[src/rtl/axi_burst_beat_gen.sv]
// axi_burst_beat_gen
// Expands one AXI burst command (address, LEN, SIZE, BURST) into one record
// per data beat: beat address, byte-lane strobe, beat index and last flag.
// Unaligned start addresses, FIXED/INCR/WRAP bursts and illegal commands are
// handled; an illegal command yields a single error beat.
// Optional feature macro: AXI_BEAT_GEN_4K_CHECK_EN (INCR bursts crossing a
// 4KB page are flagged illegal).

module axi_burst_beat_gen #(
   parameter int ADDR_WIDTH = 16,
   parameter int DATA_WIDTH = 64,
   parameter int LEN_WIDTH  = 8
) (
   input  logic                     clk,
   input  logic                     rst,
   input  logic                     cmd_valid,
   output logic                     cmd_ready,
   input  logic [ADDR_WIDTH-1:0]    cmd_addr,
   input  logic [LEN_WIDTH-1:0]     cmd_len,
   input  logic [2:0]               cmd_size,
   input  logic [1:0]               cmd_burst,
   output logic                     beat_valid,
   input  logic                     beat_ready,
   output logic [ADDR_WIDTH-1:0]    beat_addr,
   output logic [DATA_WIDTH/8-1:0]  beat_strb,
   output logic [LEN_WIDTH-1:0]     beat_idx,
   output logic                     beat_last,
   output logic                     beat_err
);

   localparam int NB  = DATA_WIDTH / 8;
   localparam int NBL = $clog2(NB);
`ifdef AXI_BEAT_GEN_4K_CHECK_EN
   localparam int XW  = ADDR_WIDTH + LEN_WIDTH + 8;
`endif

   localparam logic [ADDR_WIDTH-1:0] LANE_MASK = ADDR_WIDTH'(NB - 1);
   localparam logic [ADDR_WIDTH-1:0] ADDR_ONE  = ADDR_WIDTH'(1'b1);

   localparam logic [1:0] BURST_FIXED = 2'd0;
   localparam logic [1:0] BURST_INCR  = 2'd1;
   localparam logic [1:0] BURST_WRAP  = 2'd2;
   localparam logic [1:0] BURST_RSVD  = 2'd3;

   typedef enum logic [0:0] {
      IDLE = 1'b0,
      RUN  = 1'b1
   } state_t;

   // Bytes per beat for a SIZE encoding.
   function automatic logic [ADDR_WIDTH-1:0] size_bytes(input logic [2:0] size);
      return ADDR_ONE << size;
   endfunction

   // Byte lane an address falls on within the data bus.
   function automatic int lane_of(input logic [ADDR_WIDTH-1:0] addr);
      return int'(addr & LANE_MASK);
   endfunction

   // Strobe with lanes lo..hi (inclusive) set.
   function automatic logic [NB-1:0] lane_range(input int lo, input int hi);
      logic [NB-1:0] m;
      m = '0;
      for (int i = 0; i < NB; i++) begin
         if ((i >= lo) && (i <= hi)) begin
            m[i] = 1'b1;
         end else begin
            m[i] = 1'b0;
         end
      end
      return m;
   endfunction

   // Registered state and burst context
   state_t                  state_r;
   logic                    beat_valid_r;
   logic [ADDR_WIDTH-1:0]   beat_addr_r;
   logic [NB-1:0]           beat_strb_r;
   logic [LEN_WIDTH-1:0]    beat_idx_r;
   logic                    beat_last_r;
   logic                    beat_err_r;
   logic [ADDR_WIDTH-1:0]   cur_r;      // aligned address of the presented beat
   logic [ADDR_WIDTH-1:0]   step_r;     // bytes per beat
   logic [ADDR_WIDTH-1:0]   wmask_r;    // wrap window size minus one
   logic [ADDR_WIDTH-1:0]   wbase_r;    // wrap boundary
   logic [1:0]              burst_r;
   logic [LEN_WIDTH-1:0]    len_r;

   // Next-state values
   state_t                  state_nx_s;
   logic                    beat_valid_nx_s;
   logic [ADDR_WIDTH-1:0]   beat_addr_nx_s;
   logic [NB-1:0]           beat_strb_nx_s;
   logic [LEN_WIDTH-1:0]    beat_idx_nx_s;
   logic                    beat_last_nx_s;
   logic                    beat_err_nx_s;
   logic [ADDR_WIDTH-1:0]   cur_nx_s;
   logic [ADDR_WIDTH-1:0]   step_nx_s;
   logic [ADDR_WIDTH-1:0]   wmask_nx_s;
   logic [ADDR_WIDTH-1:0]   wbase_nx_s;
   logic [1:0]              burst_nx_s;
   logic [LEN_WIDTH-1:0]    len_nx_s;

   // Command decode
   logic [ADDR_WIDTH-1:0]   s_s;
   logic [ADDR_WIDTH-1:0]   a_s;
   logic [ADDR_WIDTH-1:0]   w_s;
   logic [ADDR_WIDTH-1:0]   wmask_s;
   logic [ADDR_WIDTH-1:0]   wbase_s;
   logic [NB-1:0]           strb0_s;
   logic                    wrap_len_ok_s;
   logic                    page_err_s;
   logic                    illegal_s;
`ifdef AXI_BEAT_GEN_4K_CHECK_EN
   logic [XW-1:0]           last_byte_s;
`endif

   // Advance path
   logic [ADDR_WIDTH-1:0]   inc_addr_s;
   logic [ADDR_WIDTH-1:0]   nxt_addr_s;
   logic [NB-1:0]           nxt_strb_s;
   logic                    beat_hs_s;

   assign cmd_ready  = (state_r == IDLE) && !rst;
   assign beat_hs_s  = beat_valid_r && beat_ready;

   assign beat_valid = beat_valid_r;
   assign beat_addr  = beat_addr_r;
   assign beat_strb  = beat_strb_r;
   assign beat_idx   = beat_idx_r;
   assign beat_last  = beat_last_r;
   assign beat_err   = beat_err_r;

   // Decode the incoming command: beat size, alignment, wrap window, first strobe, legality
   always_comb begin
      s_s      = size_bytes(cmd_size);
      a_s      = cmd_addr & ~(s_s - ADDR_ONE);
      w_s      = s_s * (ADDR_WIDTH'(cmd_len) + ADDR_ONE);
      wmask_s  = w_s - ADDR_ONE;
      wbase_s  = cmd_addr & ~wmask_s;
      // First beat starts at the true byte address but ends on the aligned group end.
      strb0_s  = lane_range(lane_of(cmd_addr), lane_of(a_s) + int'(s_s) - 1);
      wrap_len_ok_s = (cmd_len == LEN_WIDTH'(1'd1)) || (cmd_len == LEN_WIDTH'(2'd3)) ||
                      (cmd_len == LEN_WIDTH'(3'd7)) || (cmd_len == LEN_WIDTH'(4'd15));
`ifdef AXI_BEAT_GEN_4K_CHECK_EN
      // Wide arithmetic so a burst running past the top of the address space is also caught.
      last_byte_s = XW'(a_s) + XW'(s_s) * (XW'(cmd_len) + XW'(1'b1)) - XW'(1'b1);
      if ((ADDR_WIDTH > 12) && (cmd_burst == BURST_INCR) &&
          ((last_byte_s >> 4'd12) != (XW'(cmd_addr) >> 4'd12))) begin
         page_err_s = 1'b1;
      end else begin
         page_err_s = 1'b0;
      end
`else
      page_err_s = 1'b0;
`endif
      illegal_s = (int'(cmd_size) > NBL) ||
                  (cmd_burst == BURST_RSVD) ||
                  ((cmd_burst == BURST_WRAP) && !wrap_len_ok_s) ||
                  ((cmd_burst == BURST_WRAP) && ((cmd_addr & (s_s - ADDR_ONE)) != '0)) ||
                  page_err_s;
   end

   // Address and strobe of the beat following the one currently presented
   always_comb begin
      inc_addr_s = cur_r + step_r;
      case (burst_r)
         BURST_INCR: nxt_addr_s = inc_addr_s;
         BURST_WRAP: nxt_addr_s = wbase_r | (inc_addr_s & wmask_r);
         default:    nxt_addr_s = cur_r;
      endcase
      nxt_strb_s = lane_range(lane_of(nxt_addr_s), lane_of(nxt_addr_s) + int'(step_r) - 1);
   end

   // FSM next-state and next beat record
   always_comb begin
      state_nx_s      = state_r;
      beat_valid_nx_s = beat_valid_r;
      beat_addr_nx_s  = beat_addr_r;
      beat_strb_nx_s  = beat_strb_r;
      beat_idx_nx_s   = beat_idx_r;
      beat_last_nx_s  = beat_last_r;
      beat_err_nx_s   = beat_err_r;
      cur_nx_s        = cur_r;
      step_nx_s       = step_r;
      wmask_nx_s      = wmask_r;
      wbase_nx_s      = wbase_r;
      burst_nx_s      = burst_r;
      len_nx_s        = len_r;
      case (state_r)
         IDLE: begin
            if (cmd_valid && cmd_ready) begin
               state_nx_s      = RUN;
               beat_valid_nx_s = 1'b1;
               beat_addr_nx_s  = cmd_addr;
               beat_idx_nx_s   = '0;
               cur_nx_s        = a_s;
               step_nx_s       = s_s;
               wmask_nx_s      = wmask_s;
               wbase_nx_s      = wbase_s;
               burst_nx_s      = cmd_burst;
               len_nx_s        = cmd_len;
               if (illegal_s) begin
                  beat_strb_nx_s = '0;
                  beat_last_nx_s = 1'b1;
                  beat_err_nx_s  = 1'b1;
               end else begin
                  beat_strb_nx_s = strb0_s;
                  beat_last_nx_s = (cmd_len == '0);
                  beat_err_nx_s  = 1'b0;
               end
            end else begin
               state_nx_s = IDLE;
            end
         end
         RUN: begin
            if (beat_hs_s) begin
               if (beat_last_r) begin
                  state_nx_s      = IDLE;
                  beat_valid_nx_s = 1'b0;
               end else begin
                  beat_idx_nx_s  = beat_idx_r + LEN_WIDTH'(1'b1);
                  beat_last_nx_s = ((beat_idx_r + LEN_WIDTH'(1'b1)) == len_r);
                  cur_nx_s       = nxt_addr_s;
                  if (burst_r != BURST_FIXED) begin
                     beat_addr_nx_s = nxt_addr_s;
                     beat_strb_nx_s = nxt_strb_s;
                  end else begin
                     beat_addr_nx_s = beat_addr_r;
                     beat_strb_nx_s = beat_strb_r;
                  end
               end
            end else begin
               state_nx_s = RUN;
            end
         end
         default: begin
            state_nx_s      = IDLE;
            beat_valid_nx_s = 1'b0;
         end
      endcase
   end

   // FSM state register
   always_ff @(posedge clk) begin
      if (rst) begin
         state_r <= IDLE;
      end else begin
         state_r <= state_nx_s;
      end
   end

   // Beat record and burst context registers
   always_ff @(posedge clk) begin
      if (rst) begin
         beat_valid_r <= 1'b0;
         beat_addr_r  <= '0;
         beat_strb_r  <= '0;
         beat_idx_r   <= '0;
         beat_last_r  <= 1'b0;
         beat_err_r   <= 1'b0;
         cur_r        <= '0;
         step_r       <= '0;
         wmask_r      <= '0;
         wbase_r      <= '0;
         burst_r      <= 2'd0;
         len_r        <= '0;
      end else begin
         beat_valid_r <= beat_valid_nx_s;
         beat_addr_r  <= beat_addr_nx_s;
         beat_strb_r  <= beat_strb_nx_s;
         beat_idx_r   <= beat_idx_nx_s;
         beat_last_r  <= beat_last_nx_s;
         beat_err_r   <= beat_err_nx_s;
         cur_r        <= cur_nx_s;
         step_r       <= step_nx_s;
         wmask_r      <= wmask_nx_s;
         wbase_r      <= wbase_nx_s;
         burst_r      <= burst_nx_s;
         len_r        <= len_nx_s;
      end
   end

endmodule

[config.mk]
export PLATFORM = asap7
export DESIGN_NAME = axi_burst_beat_gen
export DESIGN_NICKNAME = d
export VERILOG_FILES = /design/src/rtl/axi_burst_beat_gen.sv
export SDC_FILE = /design/constraint.sdc
export NUM_CORES = 1
export LEC_CHECK = 0
export BUFFER_PORTS_ARGS = -buffer_cell BUFx4_ASAP7_75t_R
export CORE_MARGIN = 0.5
export CORE_UTILIZATION = 25
export CORNER = TC
export CTS_BUF_LIST = BUFx2_ASAP7_75t_R BUFx4_ASAP7_75t_R BUFx8_ASAP7_75t_R
export DETAILED_ROUTE_END_ITERATION = 7
export GPL_TIMING_DRIVEN = 0
export HOLD_SLACK_MARGIN = 10.0
export PLACE_DENSITY = 0.47
export SYNTH_ARGS = -nofsm -noshare
export SYNTH_HDL_FRONTEND = slang
export SYNTH_SLANG_ARGS = --single-unit
export TNS_END_PERCENT = 100
[constraint.sdc]
# times in ps, capacitances in fF
create_clock -name clk -period 875 [get_ports clk]
set_input_delay 175 -clock clk [delete_from_list [all_inputs] [get_ports clk]]
set_output_delay 175 -clock clk [all_outputs]
set_load 0.5 [all_outputs]
==> impl_metrics.tcl, run 1 <==
set metrics [dict create \
    period_share_pct 84.6 \
    worstMarginPinSlew_ps 124 \
    antenna_left 0 \
    num_rows 83 \
    syn2layout_area_growth_pct 10.6 \
    hold_slack_ps 59.1 \
    drt_iter0_markers 279 \
    fmaxAchievable_ghz 1.35 \
    setup_viol 0 \
    ys_seq_elements 101 \
    die_x_um 23.7 \
    routed_via_density 7.99 \
    setup-tns-final_ps 0 \
    die_height_um 23.7 \
    rsz0062_at_grt "false" \
    critical-path-max-stage-delay_ps 67 \
    port_buffers 63 \
    maxCapViolCount 0 \
    cts_tree "built" \
    worstReg2RegEnd "beat_strb[2]" \
    totalWireLength_mm 3.91 \
    ctsResizeCount 0 \
    worst_hold_path_type "flip-flop to flip-flop" \
    path_class "flip-flop to flip-flop" \
    cts_made_buffers 9 \
    status "complete, no violations" \
    gp_congestion 0.579 \
    crit_required_ps 928 \
    fin_crit_ps 741 \
    track_usage_pct 8.28 \
    synth.yosys.seq_area_share_pct 22.9 \
    cts_root_buffer "BUFx8" \
    multi_input_area_um2 88.5 \
    core-area_um2 507 \
    arrival_ps 794 \
    die_area_um2 560 \
    io_pins 69 \
    first_pass_iters 3 \
    fin_area_um2 142 \
    cp_max_fo 9 \
    dp.final_hpwl_mm 3.05 \
    antennaDiodeCount 0 \
    h-tree-depth 3 \
    grt_pass1_wl_mm 5.62 \
    whs_endpoint "beat_strb[5]" \
    nFillCells 2433 \
    path_common_cell "OA21x2" \
    grt_max_degree 17 \
    start_util_pct 25.4 \
    synthesis.area_um2 129 \
    synth_flop_cell "DFFHQNx1" \
    finClkSkew_ps 4.96 \
    start_kind "flip-flop" \
    holdCritStartpoint "beat_strb[5]" \
    hold_buffers 0 \
    async_flop_share_pct 0 \
    worstPathCellList "INVx1 > FAx1 > OA21x2 > OA22x2 > OA21x2 > BUFx2 > XNOR2x2 > AO21x1 > FAx1 > INVx1 > FAx1 > INVx1 > AND2x2 > OAI21x1 > AO33x2 > AND5x1 > NAND2x1 > OA21x2 > OA21x2 > OR3x1 > OA211x2" \
    r2r_setup_slack_ps 134 \
    overflow 0 \
    clock-sinks 101 \
    mappedNetlistNets 1125 \
    slowest_stage "FAx1" \
    post-cts-setup-buffers 0 \
    synth.distinct_cells 49 \
    ff_latch_area_um2 29.5 \
    relSlewSlack_pct 61.3 \
    rr_startpoint "step_r[1]" \
    leakage_nw 125 \
    slew_viol_final 0 \
    vias 10600 \
    clk_pin_slew_ps 21 \
    syn_area_per_cell_um2 0.119 \
    syn_inst 1083 \
    cts.path.max_buffers 2 \
    r2r_cells 21 \
    crit_path_end_kind "flip-flop" \
    grt_pass1_vias 9201 \
    post_drt_wl_per_cell_um 2.94 \
    yosysWarnings 1 \
    drc 0 \
    hold_viol 0 \
    nNetsFinal 1199 \
    place_area_um2 140 \
    clock_latency_ps 59 \
    power_density_nw_per_um2 3410 \
    drive_above_1_share_pct 42.0 \
    hold_depth 1 \
    peakVddDrop_mv 0.908 \
    fin_util_pct 28.0 \
]
## state kept, by name, indices dropped and copies added (netlist names)
signal	count
beat_addr	16
step_r	8
cur_r	16
burst_r	2
beat_idx	8
beat_strb	8
wmask_r	15
wbase_r	16
beat_last	1
beat_err	1
beat_valid	1
state_r	1
len_r	8
## kinds of logic after synthesis
group,share of synthesized area (%)
buf+inv,8.27
simple gates,26.3
flops,22.9
compound gates,31.4
xor+xnor,8.63
fa+ha+maj,2.45
## critical path, delay by kind of cell, from the launching register on
kind	cells	cell delay (ps)
buffers and inverters	4	113
AND/OR/NAND/NOR	4	133
XOR/XNOR	1	46
adder cells (fa/ha/maj)	3	135
AO/OA/AOI/OAI	9	237
flip-flops	1	66
## synth_stat cells (10+ instances only)
cell      instances  area (um2)
XOR2x2           21        3.37
AOI211x1         18        3.15
AND4x1           15        1.53
OA211x2          54        6.30
OAI21x1          37        4.32
DFFHQNx1        101        29.5
BUFx2            68        4.96
AOI21x1          18        2.10
AO32x1           11        1.28
AO221x1          15        2.19
MAJx2            10        1.31
OA21x2           90        9.19
INVx1           109        4.77
OR3x1            68        5.95
NAND2x1          71        6.21
AND3x1           46        4.02
XNOR2x2          46        7.38
NOR2x1           48        4.20
AND2x2           56        4.90
AO21x1           58        5.07
OR2x2            22        1.92
OR4x1            20        2.04
## routing by layer
| metal | wire length, um | vias up | global-route usage (%) |
|---|---|---|---|
| M1 | - | 3960 | - |
| M2 | 1800 | 6046 | 21.6 |
| M3 | 1780 | 554 | 15.7 |
| M4 | 267 | 47 | 1.81 |
| M5 | 58 | 0 | 1.19 |
| M6 | 0 | 0 | 0 |
| M7 | 0 | - | 0 |
## layout make-up
type	instances	share of cell area [%]
multi-input combinational	797	62.2
sequential	101	20.7
timing repair buffer	63	4.52
buffer	76	4.12
tap	166	3.41
inverter	109	3.35
clock buffer	11	1.35
clock inverter	5	0.287
## layout by cell type (no fill, tap or decap), types with 18 or more instances in the layout
master / synthesis / final
OR3x1: 68 / 68
AO21x1: 58 / 58
BUFx4: 0 / 63
XNOR2x2: 46 / 46
XOR2x2: 21 / 21
AND3x1: 46 / 46
OA211x2: 54 / 54
OAI21x1: 37 / 37
DFFHQNx1: 101 / 101
OR2x2: 22 / 22
BUFx2: 68 / 68
OR4x1: 20 / 20
NAND2x1: 71 / 71
AOI21x1: 18 / 18
INVx1: 109 / 109
OA21x2: 90 / 90
AOI211x1: 18 / 18
AND2x2: 56 / 56
NOR2x1: 48 / 48
## how the worst max path moves through the flow
stage           startpoint  cells after the start           end  slack [ps]
2_1_floorplan  cmd_size[2]                     19   wbase_r[13]         193
3_3_place_gp   cmd_size[0]                     19   wbase_r[13]         113
3_5_place_dp   cmd_size[0]                     19   wbase_r[13]         112
4_1_cts          step_r[1]                     21  beat_strb[2]         137
5_1_grt          step_r[1]                     21  beat_strb[2]         109
6_report         step_r[1]                     21  beat_strb[2]         134
## metrics by stage
| step | cells | total power [W] | worst slack (ps) |
|---|---|---|---|
| floorplan | 1083 | 0.000350 | 193 |
| global placement | 1312 | 0.000393 | 113 |
| detailed placement | 1312 | 0.000394 | 112 |
| CTS | 1328 | 0.000486 | 137 |
| global route | 1328 | 0.000500 | 109 |
| finish | 1328 | 0.000485 | 134 |
## power by group
part | internal (W) | switching [W]
clock | 0.0000453 | 0.0000516
combinational | 0.000109 | 0.000114
sequential | 0.000156 | 0.00000995
Power figures use the tool's default switching activity.
==> run 2: changes to the inputs <==
--- a/config.mk
+++ b/config.mk
@@ -5,6 +5,7 @@
 export SDC_FILE = /design/constraint.sdc
 export NUM_CORES = 1
 export LEC_CHECK = 0
+export ABC_AREA = 1
 export BUFFER_PORTS_ARGS = -buffer_cell BUFx4_ASAP7_75t_R
 export CORE_MARGIN = 0.5
 export CORE_UTILIZATION = 25
@@ -13,7 +14,7 @@
 export DETAILED_ROUTE_END_ITERATION = 7
 export GPL_TIMING_DRIVEN = 0
 export HOLD_SLACK_MARGIN = 10.0
-export PLACE_DENSITY = 0.47
+export PLACE_DENSITY = 0.48
 export SYNTH_ARGS = -nofsm -noshare
 export SYNTH_HDL_FRONTEND = slang
 export SYNTH_SLANG_ARGS = --single-unit
==> constraint.sdc (replaced) <==
# times in ps, capacitances in fF
create_clock -name clk -period 625 [get_ports clk]
set_input_delay 125 -clock clk [delete_from_list [all_inputs] [get_ports clk]]
set_output_delay 125 -clock clk [all_outputs]
set_load 0.5 [all_outputs]
==> impl_metrics.tcl, run 2 <==
set metrics [dict create \
    status "complete, no violations" \
    cts_tree "built" \
    first_pass_iters 4 \
    synth_top_area_share_pct 23.2 \
    r2r_cells 21 \
    clk_pin_slew_ps 21 \
    path_class "input port to flip-flop" \
    drive_above_1_share_pct 28.7 \
    track_usage_pct 7.40 \
    synth_flop_cell "DFFHQNx1" \
    start_util_pct 25.2 \
    die_height_um 23.5 \
    internal-power_w 0.000442 \
    ys_top_cells_by_count "INVx1 (196), DFFHQNx1 (101), AO21x1 (94)" \
    worst_hold_path_type "flip-flop to flip-flop" \
    routedLengthm2_mm 1.53 \
    dp.final_hpwl_mm 2.77 \
    fmaxAchievable_ghz 1.66 \
    ys_seq_elements 101 \
    finClkSkew_ps 4.10 \
    h-tree-depth 3 \
    synthesis.area_um2 127 \
    layout_commonest_cell "INVx1" \
    antennaDiodeCount 0 \
    leakage_nw 122 \
    peakVddDrop_mv 1.79 \
    switchingPower_w 0.000298 \
    cp_max_fo 7 \
    drt_iter0_markers 212 \
    start_kind "input port" \
    synth.yosys.seq_area_share_pct 23.2 \
    comb_power_share_pct 48.1 \
    rr_startpoint "burst_r[0]" \
    nNetsFinal 1244 \
    num_rows 83 \
    drc 0 \
    yosysWarnings 1 \
    yosys-top-cells-area "DFFHQNx1 (23%), AOI21x1 (6.9%), INVx1 (6.7%), AO21x1 (6.5%), NOR2x1 (6.2%)" \
    gp_congestion 0.568 \
    async_flop_share_pct 0 \
    dr_wl_m4_um 199 \
    post_drt_wl_per_cell_um 2.47 \
    clock-sinks 101 \
    hold_viol 0 \
    setup_viol 0 \
    r2r_setup_slack_ps 25 \
    pwr-share-clk_pct 18.8 \
    mappedNetlistNets 1162 \
    maxCapViolCount 0 \
    totalWireLength_mm 3.39 \
    fin_crit_ps 601 \
    cts.path.max_buffers 2 \
    vias 9706 \
    wl_m3_mm 1.62 \
    pre_cts_ws_ps -84.7 \
    synth.distinct_cells 42 \
    worstReg2RegEnd "beat_strb[3]" \
    hold_depth 1 \
    fin_ws_ps 24.2 \
    dr.max_layer_used "M5" \
    period_share_pct 96.1 \
    relSlewSlack_pct 64.4 \
    grt_pass1_wl_mm 5.05 \
    syn_area_per_cell_um2 0.113 \
    syn2layout_area_growth_pct 12.0 \
    slew_viol_final 0 \
    whs_endpoint "wmask_r[3]" \
    syn_inst 1120 \
    cts_root_buffer "BUFx8" \
    crit_path_end_kind "flip-flop" \
    die_area_um2 554 \
    io_pins 69 \
    overflow 0 \
    grt_pass1_vias 8699 \
    core-area_um2 503 \
    arrival_ps 645 \
    yosysTopAreaCell "DFFHQNx1" \
    die_x_um 23.5 \
    routed_via_density 7.07 \
    yosysMostFrequentCell "INVx1" \
    worstMarginPinSlew_ps 114 \
    holdCritStartpoint "wmask_r[3]" \
    nFillCells 2365 \
    fin_util_pct 28.3 \
    p_seq_share_pct 33.1 \
    port_buffers 62 \
    power_density_nw_per_um2 5200 \
    grt_max_degree 20 \
    cts_made_buffers 9 \
    p_sw_share_pct 40.3 \
    clock_latency_ps 59 \
    antenna_left 0 \
    mostFrequentLayoutCells "INVx1 (189), DFFHQNx1 (101), AO21x1 (94)" \
    crit_required_ps 670 \
]
[run 2: cell count changes after synthesis, moves of 17 or more]
cell / change
AOI21x1: +57
OR2x2: -21
XNOR2x2: -34
INVx1: +87
XOR2x2: +28
NOR2x1: +42
BUFx2: -27
OR4x1: -17
OA21x2: -43
OR3x1: -40
AO21x1: +36
OA211x2: -46
[run 2: how the worst max path moves through the flow]
stage | from | to | slack [ps]
5_1_grt | burst_r[0] | beat_strb[3] | -0.03
2_1_floorplan | cmd_size[1] | wmask_r[9] | 0.6
3_3_place_gp | burst_r[0] | beat_strb[3] | -85
3_5_place_dp | burst_r[0] | beat_strb[3] | -85
4_1_cts | cmd_size[0] | wmask_r[9] | 5
6_report | cmd_len[1] | wbase_r[14] | 24
[run 2: layer usage]
layer / vias to the layer above / global-route usage (%)
M7: - / 0
M6: 0 / 0
M5: 0 / 1.05
M4: 40 / 1.56
M3: 400 / 14.6
M2: 5442 / 18.7
M1: 3824 / -
[run 2: cells by family (layout without fill, tap and decap cells)]
| family | Yosys count | in the layout | share of synthesized area (%) |
|---|---|---|---|
| adder cells (fa/ha/maj) | 9 | 9 | 1.45 |
| flip-flops | 101 | 101 | 23.2 |
| AND/OR/NAND/NOR | 347 | 347 | 26.8 |
| buffers and inverters | 254 | 341 | 10.1 |
| AO/OA/AOI/OAI | 346 | 346 | 30.4 |
| XOR/XNOR | 63 | 63 | 7.98 |
[run 2: cell type report]
type	instances	area, um2	share of cell area [%]
clock buffers	9	1.57	1.11
inverters	205	9.21	6.47
clock inverters	7	1.21	0.850
flip-flops and latches	101	29.5	20.7
well taps	166	4.84	3.40
repair buffers	71	7.12	5.00
plain buffers	49	3.86	2.71
multi-input cells	765	85.0	59.8
[run 2: per-stage QoR]
stage | area [um2] | hold WS, ps | total power [W] | setup TNS (ps) | instances
floorplan | 127 | 49.1 | 0.000542 | 0 | 1120
global placement | 138 | 53.0 | 0.000604 | -1077 | 1348
detailed placement | 138 | 53.5 | 0.000605 | -1086 | 1348
CTS | 141 | 53.5 | 0.000742 | 0 | 1367
global route | 142 | 55.3 | 0.000769 | -0.0340 | 1373
finish | 142 | 53.1 | 0.000740 | 0 | 1373
[run 2: critical path: stages]
cell	delay, ps
BUFx4	31
NAND2x2	29
NOR3x1	41
NAND3x2	41
NOR2x1	20
AOI21x1	26
AND2x2	32
AND2x2	29
NAND2x1	16
FAx1	45
BUFx3	25
XOR2x2	29
XOR2x2	42
NAND2x1	15
INVx1	11
AND2x2	23
AOI21x1	14
NOR2x1	19
INVx1	13
AOI21x1	12
[run 2: timing repair]
item,CTS,global route
hold buffers,0,0
pin swaps,1,9
resized for setup,4,13
endpoints found under the setup margin,8,13
setup buffers,3,6
hold endpoints to repair,0,0
[run 2: power groups by stage]
stage                     Combinational (W)  Clock, W  Sequential [W]
after detailed placement           0.000352         0        0.000253
after floorplan                    0.000292         0        0.000251
after CTS                          0.000354  0.000142        0.000245
final                              0.000356  0.000139        0.000245
after global placement             0.000351         0        0.000253
after global routing               0.000375  0.000148        0.000246
==> run 3: changes to the inputs <==
--- a/config.mk
+++ b/config.mk
@@ -5,8 +5,9 @@
 export SDC_FILE = /design/constraint.sdc
 export NUM_CORES = 1
 export LEC_CHECK = 0
-export ABC_AREA = 1
 export BUFFER_PORTS_ARGS = -buffer_cell BUFx4_ASAP7_75t_R
+export CELL_PAD_IN_SITES_DETAIL_PLACEMENT = 0
+export CELL_PAD_IN_SITES_GLOBAL_PLACEMENT = 2
 export CORE_MARGIN = 0.5
 export CORE_UTILIZATION = 25
 export CORNER = TC
@@ -14,7 +15,8 @@
 export DETAILED_ROUTE_END_ITERATION = 7
 export GPL_TIMING_DRIVEN = 0
 export HOLD_SLACK_MARGIN = 10.0
-export PLACE_DENSITY = 0.48
+export MAX_ROUTING_LAYER = M5
+export PLACE_DENSITY = 0.64
 export SYNTH_ARGS = -nofsm -noshare
 export SYNTH_HDL_FRONTEND = slang
 export SYNTH_SLANG_ARGS = --single-unit
==> impl_metrics.tcl, run 3 (synthesis results as in run 1) <==
set metrics [dict create \
    core-area_um2 507 \
    setup_viol 5 \
    track_usage_pct 11.4 \
    pre_cts_ws_ps -74.3 \
    dr.max_layer_used "M5" \
    wl_m3_mm 1.94 \
    slew_viol_final 0 \
    nFillCells 2420 \
    drc 0 \
    routed_via_density 7.86 \
    hold_viol 0 \
    start_kind "flip-flop" \
    layout_commonest_cell "INVx1" \
    crit_path_end_kind "flip-flop" \
    maxCapViolCount 0 \
    drt_iter0_markers 339 \
    clock_latency_ps 60 \
    syn2layout_area_growth_pct 13.0 \
    overflow 0 \
    vias 10600 \
    rr_startpoint "step_r[0]" \
    power_density_nw_per_um2 4790 \
    start_util_pct 25.4 \
    nNetsFinal 1222 \
    routedLengthm2_mm 1.92 \
    finClkSkew_ps 4.86 \
    relSlewSlack_pct 61.8 \
    clk_pin_slew_ps 22 \
    hold_buffers 0 \
    dr_wl_m4_um 220 \
    path_class "flip-flop to flip-flop" \
    die_x_um 23.7 \
    grt_pass1_vias 9367 \
    grt_pass1_wl_mm 5.88 \
    fmaxAchievable_ghz 1.56 \
    period_share_pct 102 \
    io_pins 69 \
    totalWireLength_mm 4.11 \
    crit_required_ps 679 \
    cts_made_buffers 9 \
    gp_congestion 0.612 \
    num_rows 83 \
    total_power_w 0.000696 \
    hold_depth 1 \
    fin_ws_ps -15.6 \
    multi_input_area_um2 89.1 \
    r2r_setup_slack_ps -16 \
    cts_root_buffer "BUFx8" \
    setup-tns-final_ps -49.7 \
    dp.final_hpwl_mm 3.13 \
    die_area_um2 560 \
    antennaDiodeCount 0 \
    port_buffers 63 \
    whs_endpoint "beat_strb[7]" \
    first_pass_iters 5 \
    leakage_nw 130 \
    h-tree-depth 3 \
    fin_crit_ps 641 \
    cts.path.max_buffers 2 \
    status "finished, violations left" \
    grt_max_degree 18 \
    cts_tree "built" \
    hold_slack_ps 58.6 \
    drive_above_1_share_pct 44.2 \
    failed_checks "setup timing" \
    post_drt_wl_per_cell_um 3.04 \
    ff_latch_area_um2 29.5 \
    die_height_um 23.7 \
    peakVddDrop_mv 1.42 \
    clock-sinks 101 \
    r2r_cells 21 \
    worstReg2RegEnd "beat_strb[2]" \
    worstMarginPinSlew_ps 122 \
    antenna_left 0 \
    arrival_ps 694 \
    worst_hold_path_type "flip-flop to flip-flop" \
    rsz0062_at_grt "true" \
    holdCritStartpoint "beat_strb[7]" \
    mostFrequentLayoutCells "INVx1 (105), DFFHQNx1 (101), OA21x2 (90)" \
    cp_max_fo 4 \
]
[run 3: changes by cell type in the layout (fill, tap and decap cells not counted), moves of 34 or more]
cell	before	now
AO21x1	94	57
AOI21x1	75	18
INVx1	189	105
NOR2x1	89	47
OA211x2	8	54
OA21x2	47	90
OR3x1	27	68
XNOR2x2	12	46
[run 3: layer usage]
metal | up-vias | track usage [%]
M3 | 466 | 17.1
M5 | 0 | 0.881
M7 | - | -
M1 | 4005 | -
M4 | 42 | 1.64
M6 | 0 | -
M2 | 6111 | 22.7
[run 3: area by class of cell]
cell class	instances	share of cell area [%]
Sequential cell	101	20.3
Buffer	75	4.20
Multi-Input combinational cell	797	61.4
Clock buffer	11	1.26
Clock inverter	5	0.361
Tap cell	166	3.33
Inverter	109	3.34
Timing Repair Buffer	87	5.87
[run 3: power breakdown]
group / leakage [nW] / internal [W] / switching [W] / total (W)
Sequential: 22.6 / 0.000218 / 0.0000137 / 0.000231
Combinational: 104 / 0.000161 / 0.000165 / 0.000326
Clock: 3.12 / 0.0000612 / 0.0000769 / 0.000138
[run 3: timing repair]
| action | in CTS | in global routing |
|---|---|---|
| resized for setup | 7 | 11 |
| endpoints found under the setup margin | 9 | 12 |
| pin swaps | 11 | 19 |
| hold endpoints to repair | 0 | 0 |
| setup buffers | 14 | 10 |
[run 3: worst max-delay path by stage]
stage,to,cells past startpoint,from,slack (ps)
4_1_cts,beat_strb[2],21,step_r[0],-7
3_5_place_dp,wbase_r[13],19,cmd_len[0],-74
6_report,beat_strb[2],21,step_r[0],-16
3_3_place_gp,beat_strb[2],21,burst_r[1],-76
5_1_grt,beat_strb[2],20,step_r[1],-32
2_1_floorplan,beat_strb[2],21,step_r[1],-19
[run 3: stage by stage]
| stage | area (um2) | utilization [%] | cells |
|---|---|---|---|
| after floorplan | 129 | - | 1083 |
| after global placement | 140 | 27.7 | 1312 |
| after detailed placement | 140 | 27.7 | 1312 |
| after CTS | 144 | 28.4 | 1341 |
| after global routing | 145 | 28.6 | 1351 |
| final | 145 | 28.6 | 1351 |
[run 3: critical path: stages, from the launching register on]
cell and delay [ps]:
DFFHQNx1 55, BUFx6f 22, NOR2x2 10, FAx1 57, OA21x2 34, OA22x2 22, OA21x2 26, XNOR2x2 37
AO21x2 29, FAx1 21, INVx1 23, FAx1 37, INVx1 21, AND2x2 26, OAI21x1 12, AO33x2 31
AND5x2 39, NAND2x2 15, OA21x2 25, OA21x2 23, OR3x1 30, OA211x2 36
